===== src/rtl/control_pkg.sv =====
// rtl/control_pkg.sv - shared state encoding for the setpoint sequencer
package control_pkg;

  typedef enum logic [1:0] {
    ST_IDLE  = 2'd0,
    ST_SEEK  = 2'd1,
    ST_DWELL = 2'd2,
    ST_DONE  = 2'd3
  } state_t;

endpackage


===== src/rtl/dwell_timer.sv =====
// rtl/dwell_timer.sv - loadable dwell down-counter with zero flag
// Load wins over counting; the counter parks at zero instead of wrapping.
module dwell_timer #(
  parameter int width = 16
) (
  input  logic             clock,
  input  logic             reset,
  input  logic             i_load,
  input  logic [width-1:0] i_load_value,
  input  logic             i_count_en,
  output logic             o_zero
);

  localparam logic [width-1:0] one = width'(1);

  logic [width-1:0] r_count;

  always_ff @(posedge clock) begin
    if (reset) begin
      r_count <= '0;
    end else if (i_load) begin
      r_count <= i_load_value;
    end else if (i_count_en && (r_count != '0)) begin
      r_count <= r_count - one;
    end
  end

  assign o_zero = (r_count == '0);

endmodule


===== src/rtl/setpoint_sequencer.sv =====
// rtl/setpoint_sequencer.sv - steps a follower through stored setpoints with dwell
// Build option SETPOINT_SEQUENCER_LOOP_EN: wrap from the last slot back to slot 0 instead of finishing.
module setpoint_sequencer
  import control_pkg::*;
#(
  parameter int                   bitwidth       = 8,
  parameter int                   depth          = 4,
  parameter int                   dwell_bitwidth = 16,
  parameter logic [bitwidth-1:0]  initial_value  = '0
) (
  input  logic                      clock,
  input  logic                      reset,
  input  logic                      write_enable,
  input  logic [$clog2(depth)-1:0]  write_address,
  input  logic [bitwidth-1:0]       write_data,
  input  logic [dwell_bitwidth-1:0] dwell_cycles,
  input  logic                      start,
  input  logic                      abort,
  input  logic [bitwidth-1:0]       actual_value,
  output logic [bitwidth-1:0]       target_value,
  output logic [$clog2(depth)-1:0]  index,
  output logic                      busy,
  output logic                      done
);

  localparam int aw = $clog2(depth);
  localparam logic [aw-1:0] last_index = aw'(depth - 1);
  localparam logic [aw-1:0] one_index  = aw'(1);

  logic [bitwidth-1:0] r_slots [depth];

  state_t              r_state;
  state_t              w_next_state;
  logic [bitwidth-1:0] r_target;
  logic [bitwidth-1:0] w_next_target;
  logic [aw-1:0]       r_index;
  logic [aw-1:0]       w_next_index;
  logic [aw-1:0]       w_index_inc;
  logic                r_busy;
  logic                r_done;
  logic                w_timer_load;
  logic                w_timer_zero;

  // Slots are deliberately outside reset so a reset keeps the programmed profile.
  always_ff @(posedge clock) begin
    if (!reset && write_enable) begin
      r_slots[write_address] <= write_data;
    end
  end

  dwell_timer #(
    .width (dwell_bitwidth)
  ) u_dwell_timer (
    .clock        (clock),
    .reset        (reset),
    .i_load       (w_timer_load),
    .i_load_value (dwell_cycles),
    .i_count_en   (r_state == ST_DWELL),
    .o_zero       (w_timer_zero)
  );

  assign w_index_inc = r_index + one_index;

  always_comb begin
    w_next_state  = r_state;
    w_next_target = r_target;
    w_next_index  = r_index;
    w_timer_load  = 1'b0;
    if (abort) begin
      w_next_state  = ST_IDLE;
      w_next_target = actual_value;
    end else begin
      case (r_state)
        ST_IDLE, ST_DONE: begin
          if (start) begin
            w_next_state  = ST_SEEK;
            w_next_index  = '0;
            w_next_target = r_slots[0];
          end
        end
        ST_SEEK: begin
          if (actual_value == r_target) begin
            w_timer_load = 1'b1;
            w_next_state = ST_DWELL;
          end
        end
        ST_DWELL: begin
          if (w_timer_zero) begin
            if (r_index != last_index) begin
              w_next_state  = ST_SEEK;
              w_next_index  = w_index_inc;
              w_next_target = r_slots[w_index_inc];
            end else begin
`ifdef SETPOINT_SEQUENCER_LOOP_EN
              w_next_state  = ST_SEEK;
              w_next_index  = '0;
              w_next_target = r_slots[0];
`else
              w_next_state  = ST_DONE;
`endif
            end
          end
        end
        default: begin
          w_next_state = ST_IDLE;
        end
      endcase
    end
  end

  always_ff @(posedge clock) begin
    if (reset) begin
      r_state  <= ST_IDLE;
      r_target <= initial_value;
      r_index  <= '0;
      r_busy   <= 1'b0;
      r_done   <= 1'b0;
    end else begin
      r_state  <= w_next_state;
      r_target <= w_next_target;
      r_index  <= w_next_index;
      r_busy   <= (w_next_state == ST_SEEK) || (w_next_state == ST_DWELL);
      r_done   <= (w_next_state == ST_DONE);
    end
  end

  assign target_value = r_target;
  assign index        = r_index;
  assign busy         = r_busy;
  assign done         = r_done;

endmodule


===== config.mk =====
export PLATFORM = asap7
export DESIGN_NAME = setpoint_sequencer
export DESIGN_NICKNAME = d
export VERILOG_FILES = /design/src/rtl/control_pkg.sv /design/src/rtl/dwell_timer.sv /design/src/rtl/setpoint_sequencer.sv
export SDC_FILE = /design/constraint.sdc
export NUM_CORES = 1
export LEC_CHECK = 0
export BUFFER_PORTS_ARGS = -buffer_cell BUFx2_ASAP7_75t_R
export CORE_ASPECT_RATIO = 1.1
export CORE_MARGIN = 1.5
export CORE_UTILIZATION = 63
export CORNER = BC
export DETAILED_ROUTE_END_ITERATION = 10
export PLACE_DENSITY = 0.87
export SLEW_MARGIN = 10
export SYNTH_ARGS = -nofsm -noshare
export SYNTH_HDL_FRONTEND = slang
export SYNTH_SLANG_ARGS = --single-unit

===== constraint.sdc =====
# times in ps, capacitances in fF
create_clock -name clock -period 403 [get_ports clock]
set_input_delay 40.3 -clock clock [delete_from_list [all_inputs] [get_ports clock]]
set_output_delay 40.3 -clock clock [all_outputs]
set_load 1 [all_outputs]

After elaboration in Yosys (flattened, before gate mapping)
Memory sizes are Yosys's and may differ from the RTL's.
Cells that the tools add are included.
{"block": "word_totals", "ff_bits": 30, "memories": 1, "word_cells": 59, "ram_bits": 32, "out_inout_bits": 12, "input_bits": 39}
{"name": "r_slots", "depth": 4, "word_bits": 8, "read_ports": 2, "rd_clocked_by_memory_dff": 0, "write_ports": 1, "line": "setpoint_sequencer.sv:30", "text": "logic [bitwidth-1:0] r_slots [depth];"}
{"block": "classes", "bitwise": 1, "n_reduce_logical": 13, "muxes": 22, "eq_ne": 14, "addsub": 2}
{"op": "2-to-1 mux 16 bit", "n": 2}
{"op": "2-to-1 mux 8 bit", "n": 4}
{"op": "logical NOT 16 bit", "n": 1}
{"op": "2-to-1 mux 2 bit", "n": 8}
{"op": "one-hot mux 8 bit (2 select lines)", "n": 1}
{"op": "nonzero test 16 bit", "n": 1}
{"op": "subtractor 16 x 1 -> 16 bit, second input constant", "n": 1}
{"op": "!= test 3 bit, second input constant", "n": 3}
{"op": "== test 2 bit, second input constant", "n": 4}
{"op": "== test 8 bit", "n": 1}
{"op": "!= test 2 bit, second input constant", "n": 4}
{"op": "one-hot mux 2 bit (3 select lines)", "n": 1}
{"op": "2-to-1 mux 1 bit", "n": 5}
{"op": "AND reduction 5 bit", "n": 1}
{"op": "== test 2 x 1 -> 1 bit, second input constant", "n": 2}
{"op": "one-hot mux 2 bit (2 select lines)", "n": 1}
{"op": "AND reduction 4 bit", "n": 1}
{"op": "nonzero test 2 bit", "n": 2}
{"op": "nonzero test 3 bit", "n": 1}
{"op": "adder 2 x 1 -> 2 bit, second input constant", "n": 1}
{"op": "logical AND 1 bit", "n": 2}
{"op": "logical NOT 2 bit", "n": 1}
{"op": "OR reduction 2 bit", "n": 1}
{"op": "logical NOT 1 bit", "n": 1}
{"op": "other kinds (2)", "n": 2}

Depth between registers and ports, before layout
Gate-level depths: netlist (run 1).
{"block": "logic_depth", "word_depth": 7, "depth_mapped": 8, "mapped_depth_nobuf": 6}

By module
From an unflattened synthesis (run 1), not the netlist that was laid out.
{"block": "hier_totals", "hier_cells": 404, "hier_area_um2": 53.596}
{"mod": "setpoint_sequencer", "seq_area_each_um2": 13.414, "area_each_um2": 35.911, "cells_each": 261, "instances": 1}
{"mod": "dwell_timer", "seq_area_each_um2": 4.666, "area_each_um2": 17.686, "cells_each": 143, "instances": 1}

Worst setup path before layout (run 1)
OpenSTA, ideal clock, no wires.
{"block": "synth_path", "path_type": "register to register", "start": "reg u_dwell_timer.r_count[0]", "end": "reg r_index[0] (netlist: index[0])", "t_required_ps": 387.9, "setup_time_ps": 15.1, "arrival_time_ps": 195.7, "period_less_slack_ps": 210.8, "slack_ps": 192.2, "stages_incl_launch_ff": 8, "n_path_buf": 1, "cell_sequence": "DFFHQNx1 > AND5x2 > AND3x1 > AO22x1 > AND2x2 > BUFx6f > AND4x1 > OA21x2"}
{"block": "synth_via", "elab_chain_len": 3}
{"item": "start: declaration", "line": "dwell_timer.sv:16", "text": "logic [width-1:0] r_count;"}
{"item": "start signal: assignment", "line": "dwell_timer.sv:22", "text": "r_count <= i_load_value;"}
{"item": "start signal: assignment", "line": "dwell_timer.sv:24", "text": "r_count <= r_count - one;"}
{"item": "logical NOT 16 bit", "line": "dwell_timer.sv:28", "text": "assign o_zero = (r_count == '0);"}
{"item": "!= test 2 bit (no source line)"}
{"item": "AND reduction 5 bit (no source line)"}
{"item": "end signal: assignment", "line": "setpoint_sequencer.sv:121", "text": "r_index <= w_next_index;"}
{"item": "end: declaration", "line": "setpoint_sequencer.sv:36", "text": "logic [aw-1:0] r_index;"}
Every way passes these cells.
A chain may end at the register's enable or synchronous reset.

Worst setup path in the final report (run 1)
{"block": "layout_path", "start": "reg r_state[1]", "end": "reg r_index[0] (netlist: index[0])"}
{"block": "layout_via", "elab_chain_len": 4, "elab_cells_between_ends": 10, "classes_between": "5 x eq/ne; 1 x mux; 4 x reduce/logical"}
{"item": "start: declaration", "line": "setpoint_sequencer.sv:32", "text": "state_t r_state;"}
{"item": "start signal: assignment", "line": "setpoint_sequencer.sv:119", "text": "r_state <= w_next_state;"}
{"item": "== test 2 bit / logical NOT 2 bit (equally long branches)", "line": "setpoint_sequencer.sv:73", "text": "case (r_state)"}
{"item": "OR reduction 2 bit", "line": "setpoint_sequencer.sv:73"}
{"item": "!= test 2 bit (no source line) / nonzero test 2 bit (equally long branches)"}
{"item": "AND reduction 5 bit (no source line)"}
Parallel ways exist; a longest one is shown, timed or not.

==> results.toml, run 1 <==
[finish]
ff_latch_area_um2 = 18.1
diodes = 0
area_growth_syn_to_layout_pct = 10.8
fin_nets = 473
post-route-util = 0.730
fin_cells = 505
fillerInstances = 400
layout-drive-gt1-share = 0.355
multiInputGateArea_um2 = 27.3

[yosys]
mappedNetlistNets = 432
synth_seq_cells = 62
avgSynthCellArea_um2 = 0.125
yosysWarnings = 1
synth_cell_type_count = 33
netlist_instances = 393
ys_seq_area_frac = 0.368
synth_area_um2 = 49.1

[setup_path]
cp-startpoint = "r_state[1]"
setup.worst_path.end = "index[0]"
r2r-start = "r_state[1]"
cp-start-kind = "flip-flop"
reg2reg_to = "index[0]"
r2r_slack_ps = 159
crit_path_top_delay_cell = "DFFHQNx1"
critical_path_class = "reg2reg"
crit_path_max_fanout = 20
worstPathArrival_ps = 283
endpoint_kind = "flip-flop"
path_depth = 6
critPathBufInv = 1
rr_worst_depth = 6
crit_family = "simple AND/OR/NAND/NOR gates"
slowest_delay_ps = 55
path_cells = "INVx1, NAND2x1, AO22x1, AND2x2, AND4x1, OA21x2"
cp.required_ps = 442

[global_routing]
grt_pass1_wl_um = 1520
grt_max_degree = 24
grt_pass1_vias = 3311
overflow = 0
grt.total_usage = 0.0810

[placement]
hpwl_um = 662
io_buffers = 50
dp_cells = 489
routabilityCongestion = 0.520

[clocking]
htreeDepth = 3
clock-root-buffer = "BUFx2"
cts_setup_buffers = 0
cts_hold_buffers = 0
clock-sinks = 62
clock_latency_ps = 47
clkSlewWorstSetupHoldPaths_ps = 26
cts_resized = 0
cts_made_buffers = 9
clockBufferDepth = 2
cts_tree = "built"

[floorplan]
core_area_um2 = 74.6
die_area_um2 = 140
die_y_um = 12.3
initial_utilization = 0.659
ios = 51
num_rows = 33
die_w_um = 11.4

[power_and_ir_drop]
cellLeakagePower_uw = 0.0342
power.density_mw_per_mm2 = 10700
p_total_uw = 582
ir_worst_vdd_v = 0.00258

[job]
drv_cap = 0

[timing]
hold_viol = 0
finClkSkew_ps = 3.67
worstMarginPinSlew_ps = 119
period_minus_slack_ps = 244
max_freq_mhz = 4100
timing.slew.headroom = 0.629
post-route-period-util = 0.605
rsz0062_at_grt = "false"
slew_violations = 0
setup_violations = 0
fin_tns_setup_ps = 0

[route]
drc = 0
routedWlPerCell_um = 1.79
vias = 3519
via_per_inst = 6.97
drt_iter0_drc = 109
route.antenna.remaining_nets = 0
first_pass_iters = 4
wirelength_um = 902

[worst_hold_path]
min_path_type = "in2reg"

[run_status]
status = "complete, no violations"
## synthesized netlist by cell type (all sizes together)
master | count | area [µm²]
AND3 | 26 | 2.27
DFFHQN | 62 | 18.1
XOR2 | 8 | 1.28
AO32 | 15 | 1.75
BUF | 22 | 1.85
OR2 | 9 | 0.787
AO22 | 1 | 0.131
AND4 | 10 | 1.05
OA21 | 45 | 4.59
AOI21 | 15 | 1.75
XNOR2 | 2 | 0.321
OAI21 | 1 | 0.117
INV | 44 | 1.92
NOR3 | 2 | 0.321
AOI22 | 3 | 0.437
NAND3 | 2 | 0.321
AO21 | 33 | 2.89
NAND2 | 32 | 2.80
NOR2 | 13 | 1.25
OR3 | 21 | 1.90
OA31 | 1 | 0.219
OR4 | 2 | 0.204
AND2 | 9 | 0.787
OA211 | 7 | 0.816
AND5 | 5 | 0.758
AOI211 | 3 | 0.525
## through the flow
stage	hold WS [ps]	worst slack (ps)	area, µm²
floorplan	43.2	192	49.1
global placement	45.1	135	53.0
detailed placement	45.0	132	53.0
CTS	4.63	161	54.5
global route	2.77	152	54.5
finish	5.61	159	54.5
## routing by layer
metal  vias to the layer above  global-route usage  share of wire  routed length [µm]
M4                          49              0.0249           0.11                  98
M5                           0              0.0358          0.051                  46
M6                           0                   0              0                   0
M7                           -                   0              0                   0
M2                        1804               0.186           0.38                 343
M3                         209               0.150           0.46                 414
M1                        1457                   -              -                   -
## power breakdown
group	total, µW	internal, µW	switching [µW]
clock	155	57.2	98.2
sequential	292	274	17.7
combinational	135	79.6	54.9
## how the worst min path moves through the flow
stage	start	end	cells after the start
after floorplan	dwell_cycles[14]	u_dwell_timer.r_count[14]	2
after global placement	r_slots[0][4]	r_slots[0][4]	2
after detailed placement	r_slots[0][1]	r_slots[0][1]	2
after CTS	dwell_cycles[6]	u_dwell_timer.r_count[6]	3
after global routing	dwell_cycles[6]	u_dwell_timer.r_count[6]	3
final	dwell_cycles[14]	u_dwell_timer.r_count[14]	3
## cell type report
cell class | instances | area share
Clock inverter | 6 | 0.00991
Sequential cell | 62 | 0.332
Clock buffer | 10 | 0.0163
Timing Repair Buffer | 52 | 0.0701
Tap cell | 66 | 0.0353
Multi-Input combinational cell | 265 | 0.501
Inverter | 44 | 0.0353
## placed cells by master (no fill, tap or decap)
master	count
OR2x2	9
OA21x2	45
OAI21x1	1
AND2x2	9
NAND3x1	2
OA31x2	1
BUFx12	1
XNOR2x2	2
XOR2x2	8
BUFx2	59
NOR2x1	11
AO21x1	33
INVx3	3
AO22x1	1
BUFx3	2
AOI211x1	3
INVx5	2
NOR2x2	2
NOR3x1	2
AND3x1	26
OR3x1	19
INVx6	1
INVx1	44
AND5x1	4
AOI22x1	3
AOI21x1	15
OR4x1	2
AND5x2	1
AND4x1	8
DFFHQNx1	62
AO32x1	15
OR3x4	1
AND4x2	2
OA211x2	7
OR3x2	1
NAND2x1	32
## state kept, by name, indices dropped and copies added (netlist names)
signal                 flops
busy                       1
done                       1
index                      2
r_slots                   32
r_state                    2
target_value               8
u_dwell_timer.r_count     16
## cells by family (layout without fill, tap and decap cells)
| kind of cell | count (synthesis) | after routing | share of synthesized area |
|---|---|---|---|
| AO/OA/AOI/OAI | 124 | 124 | 0.269 |
| XOR/XNOR | 10 | 10 | 0.0326 |
| buffers and inverters | 66 | 112 | 0.0769 |
| flip-flops | 62 | 62 | 0.368 |
| AND/OR/NAND/NOR | 131 | 131 | 0.253 |
## worst register-to-register path: cells and delay by family, from the launching register on
family	cells	stage delay (ps)
compound gates	2	42
buf+inv	1	34
flops	1	55
simple gates	3	106
No activity file was read; power rests on OpenSTA's default activity.
==> run 2: changes to the inputs <==
ABC_AREA = 1   (was not set)
CORE_UTILIZATION = 59   (was 63)
PLACE_DENSITY = 0.82   (was 0.87)
clock period = 230 ps   (was 403 ps; I/O delays follow)
==> run 2 against run 1 <==
Combinational power grew 59%. Power grew 78%. Non-clock buffer count grew 44. Sequential share of layout area shrank 5.1 points. Clock power grew 100%. Clock-buffer cell count grew 3. Maximum frequency grew 11%. Cell count grew 19%. Synthesized area grew 12%. Worst hold slack lost 3.0 ps. Critical path type unchanged. Critical endpoint is now target_value[6]. Largest cell class unchanged.
==> results.toml, run 2 <==
[floorplan]
core_area_um2 = 91.7
ios = 51
die_y_um = 13.1
die_w_um = 12.2
num_rows = 37
die_area_um2 = 160
initial_utilization = 0.599

[finish]
area_growth_syn_to_layout_pct = 17.4
post-route-util = 0.703
layout-drive-gt1-share = 0.400
layout_common_cells = "BUFx2, NAND2x1, DFFHQNx1"
fin_nets = 561
final_common_cell = "BUFx2"
fin_cells = 601
diodes = 0
largest_register_ffs = 32
largest_register = "r_slots"

[placement]
pre_cts_slack_ps = 6.57
hpwl_um = 746
io_buffers = 50
dp_cells = 552
routabilityCongestion = 0.510

[global_routing]
grt_max_degree = 27
grt_pass1_wl_um = 1640
grt.total_usage = 0.0772
overflow = 0
grt_pass1_vias = 3625

[timing]
setup_slack_ps = 10.0
timing.slew.headroom = 0.662
slew_violations = 0
max_freq_mhz = 4550
worstMarginPinSlew_ps = 108
setup_violations = 0
fin_tns_setup_ps = 0
rsz0062_at_grt = "false"
hold_viol = 0
finClkSkew_ps = 4.39
period_minus_slack_ps = 220
post-route-period-util = 0.956

[yosys]
yosysWarnings = 1
netlist.area_leader.share = 0.329
synthMostInstantiatedCell = "NAND2x1"
synth_seq_cells = 62
synth_area_um2 = 54.9
mappedNetlistNets = 472
synth_cell_type_count = 27
async_flop_share = 0
ys_seq_area_frac = 0.329
synth_commonest_cells = "NAND2x1, DFFHQNx1, INVx1"
avgSynthCellArea_um2 = 0.127
netlist_instances = 433
netlist.top_cell.by_area = "DFFHQNx1"
synth.area.top_cells = "DFFHQNx1, NAND2x1, AOI21x1"
ys.flop_type = "DFFHQNx1"

[route]
wirelength_um = 989
wl_m2_um = 388
drc = 0
dr_wl_m3_um = 477
drt_iter0_drc = 83
highest_layer = "M5"
route.antenna.remaining_nets = 0
vias = 3819
routedWlPerCell_um = 1.65
first_pass_iters = 3
via_per_inst = 6.35
route.m4.wl_um = 79

[power_and_ir_drop]
cellLeakagePower_uw = 0.0432
p_total_uw = 1040
power.density_mw_per_mm2 = 16100
ir_worst_vdd_v = 0.00406

[clocking]
clock-root-buffer = "BUFx2"
clock_latency_ps = 47
clockBufferDepth = 2
cts_made_buffers = 9
htreeDepth = 3
clkSlewWorstSetupHoldPaths_ps = 25
clock-sinks = 62
cts_tree = "built"

[setup_path]
worstPathArrival_ps = 254
cp-start-kind = "flip-flop"
endpoint_kind = "flip-flop"
crit_path_max_fanout = 10
cp.required_ps = 264
critical_path_class = "reg2reg"

[job]
drv_cap = 0

[run_status]
status = "complete, no violations"

[worst_hold_path]
min_path_type = "in2reg"
==> run 2: final cells by class <==
cell class	instances	area [µm²]
sequential	62	18.1
clock buffer	13	1.43
fill	490	27.2
timing repair buffer	96	7.32
tap	74	2.16
multi-input combinational	301	32.8
clock inverter	3	0.277
inverter	52	2.39
==> run 2: worst paths after layout <==
kind / from / to / slack [ps] / cells after the start
setup / recovery: u_dwell_timer.r_count[0] / target_value[6] / 10 / 8
hold / removal: dwell_cycles[6] / u_dwell_timer.r_count[6] / 3 / 4
setup reg to reg: u_dwell_timer.r_count[0] / target_value[6] / 10 / 8
hold reg to reg: r_slots[0][7] / r_slots[0][7] / 45 / 2
==> run 2: report_power, final <==
group / internal (µW) / switching, µW / leakage [µW]
clock network: 155 / 161 / 0.00133
registers: 475 / 32.8 / 0.00967
logic: 119 / 94.9 / 0.0322
total: 750 / 289 / 0.0432
==> run 2: per-stage QoR <==
step / instance area [µm²] / hold slack, ps
final: 64.5 / 2.62
after global routing: 64.5 / 0.359
after CTS: 64.3 / 0.0157
after detailed placement: 60.3 / 38.5
after global placement: 60.3 / 38.4
after floorplan: 54.9 / 25.3
==> run 2: timing repair <==
action                     in CTS  in global routing
hold endpoints to repair       38                  3
setup buffers                   1                  0
gates resized for setup         0                  1
setup endpoints to repair       1                  8
pin swaps                       0                  0
hold buffers                   29                  3
==> run 2: layer usage <==
metal	vias to the layer above	GRT usage
M7	-	0
M6	0	0
M5	0	0.0351
M4	47	0.0188
M3	186	0.148
M2	2011	0.176
M1	1575	-
==> run 2: logic make-up (layout without fill, tap and decap cells) <==
group                     count (synthesis)  count (layout)  share of synthesized area
AOI/OAI and AO/OA                       121             121                      0.249
xor gates and xnor gates                 16              16                     0.0467
buffers and inverters                    70             164                     0.0735
DFF                                      62              62                      0.329
and+or+nand+nor                         164             164                      0.302
==> run 2: critical path: stages, from the launching register on <==
cell and delay, ps:
DFFHQNx2 54, NAND2x2 19, NOR2x2 19, NAND2x2 14, OAI21x1 24, NAND3x2 22, BUFx3 29, NAND3x1 12
AOI21x1 9
==> run 3: changes to the inputs <==
CORE_UTILIZATION = 60   (was 59)
CTS_BUF_LIST = BUFx2_ASAP7_75t_R   (was not set)
PLACE_DENSITY = 0.83   (was 0.82)
==> run 3 against run 2 <==
First-iteration DRC count rose by 4.8%. Worst hold slack got worse by 1.4 ps. Clock skew fell by 0.82 ps. Register-to-register slack got worse by 2 ps. Critical endpoint is now u_dwell_timer.r_count[6]. Largest power group unchanged.
==> results.toml, run 3 (synthesized netlist as in run 2, its figures left out) <==
[timing]
finClkSkew_ps = 3.57
post-route-period-util = 0.965
setup_violations = 0
worstMarginPinSlew_ps = 109
fin_tns_setup_ps = 0
period_minus_slack_ps = 222
hold_viol = 0
rsz0062_at_grt = "false"
whs_ps = 1.23
slew_violations = 0
max_freq_mhz = 4510
timing.slew.headroom = 0.658

[setup_path]
rr_worst_depth = 10
endpoint_kind = "flip-flop"
cp-start-kind = "flip-flop"
critPathBufInv = 1
path_depth = 10
crit_family = "simple AND/OR/NAND/NOR gates"
crit_path_top_delay_cell = "DFFHQNx1"
path_cells = "XNOR2x2, NOR2x1, NAND2x1, NOR2x1, NAND2x1, NOR2x2, BUFx4f, NOR2x1, NAND2x1, AOI21x1"
worstPathArrival_ps = 255
crit_path_max_fanout = 15
r2r_slack_ps = 8
cp.required_ps = 263
critical_path_class = "reg2reg"
slowest_delay_ps = 44

[global_routing]
grt_pass1_wl_um = 1650
grt_max_degree = 27
overflow = 0
grt.total_usage = 0.0799
grt_pass1_vias = 3665

[finish]
largest_register = "r_slots"
fillerInstances = 459
final_cell_area_um2 = 63.4
largest_register_ffs = 32
fin_nets = 556
ff_latch_area_um2 = 18.1
layout_common_cells = "BUFx2, NAND2x1, DFFHQNx1"
multiInputGateArea_um2 = 32.8
area_growth_syn_to_layout_pct = 15.3
layout-drive-gt1-share = 0.392
final_common_cell = "BUFx2"
post-route-util = 0.718
diodes = 0

[floorplan]
die_w_um = 12.1
die_y_um = 13.0
initial_utilization = 0.623
core_area_um2 = 88.2
num_rows = 36
die_area_um2 = 158
ios = 51

[power_and_ir_drop]
ir_worst_vdd_v = 0.00387
p_total_uw = 935
power.density_mw_per_mm2 = 14800
cellLeakagePower_uw = 0.0423

[route]
via_per_inst = 6.27
vias = 3717
wirelength_um = 984
route.antenna.remaining_nets = 0
first_pass_iters = 4
drc = 0
routedWlPerCell_um = 1.66
drt_iter0_drc = 87

[placement]
dpl_cell_area_um2 = 60.5
hpwl_um = 756
io_buffers = 50
routabilityCongestion = 0.542

[clocking]
cts_tree = "built"
clockBufferDepth = 2
clock-root-buffer = "BUFx2"
cts_made_buffers = 9
clkSlewWorstSetupHoldPaths_ps = 25
clock_latency_ps = 45
cts_setup_buffers = 0
htreeDepth = 3
clock-sinks = 62

[worst_hold_path]
hold_path_depth = 4
min_path_type = "in2reg"

[run_status]
status = "complete, no violations"

[job]
drv_cap = 0
run 3: cell types whose count changed in the layout (fill, tap and decap cells not counted), sizes merged:
cell / previous run / this run
BUF: 109 / 100
INV: 55 / 58
run 3: tightest hold or removal path, cell delays in order:
cell	delay, ps
BUFx2	10
BUFx2	12
AOI22x1	7
AOI21x1	6
run 3: path summary, 6_finish.rpt:
kind,startpoint,end
worst max-delay path,target_value[3],u_dwell_timer.r_count[6]
worst min-delay path,dwell_cycles[9],u_dwell_timer.r_count[9]
worst max register to register,target_value[3],u_dwell_timer.r_count[6]
worst min register to register,r_slots[0][2],r_slots[0][2]
run 3: timing repair:
action,CTS,global route
resized for setup,0,1
hold endpoints to repair,34,2
setup endpoints to repair,0,2
hold buffers,22,2
run 3: cell type report:
cell class	instances	share of cell area
multi-input combinational	301	0.518
clock inverter	6	0.00621
sequential	62	0.285
clock buffer	9	0.0104
tap	72	0.0331
inverter	52	0.0377
timing repair buffer	91	0.109
run 3: power by group:
| part | internal [µW] | switching [µW] | total, µW |
|---|---|---|---|
| logic | 118 | 93.3 | 211 |
| clock network | 62.6 | 153 | 216 |
| registers | 475 | 32.6 | 508 |
run 3: through the flow:
stage	cells	setup slack [ps]
after global routing	593	2.77
after global placement	554	15.6
after floorplan	433	5.33
after CTS	591	5.17
after detailed placement	554	12.3
final	593	8.11
run 3: per-layer routing:
metal | track usage | wire length [µm] | vias up
M1 | - | - | 1564
M2 | 0.161 | 345 | 1935
M3 | 0.178 | 529 | 175
M4 | 0.0167 | 69 | 43
M5 | 0.0297 | 39 | 0
M6 | 0 | 0 | 0
M7 | 0 | 0 | -
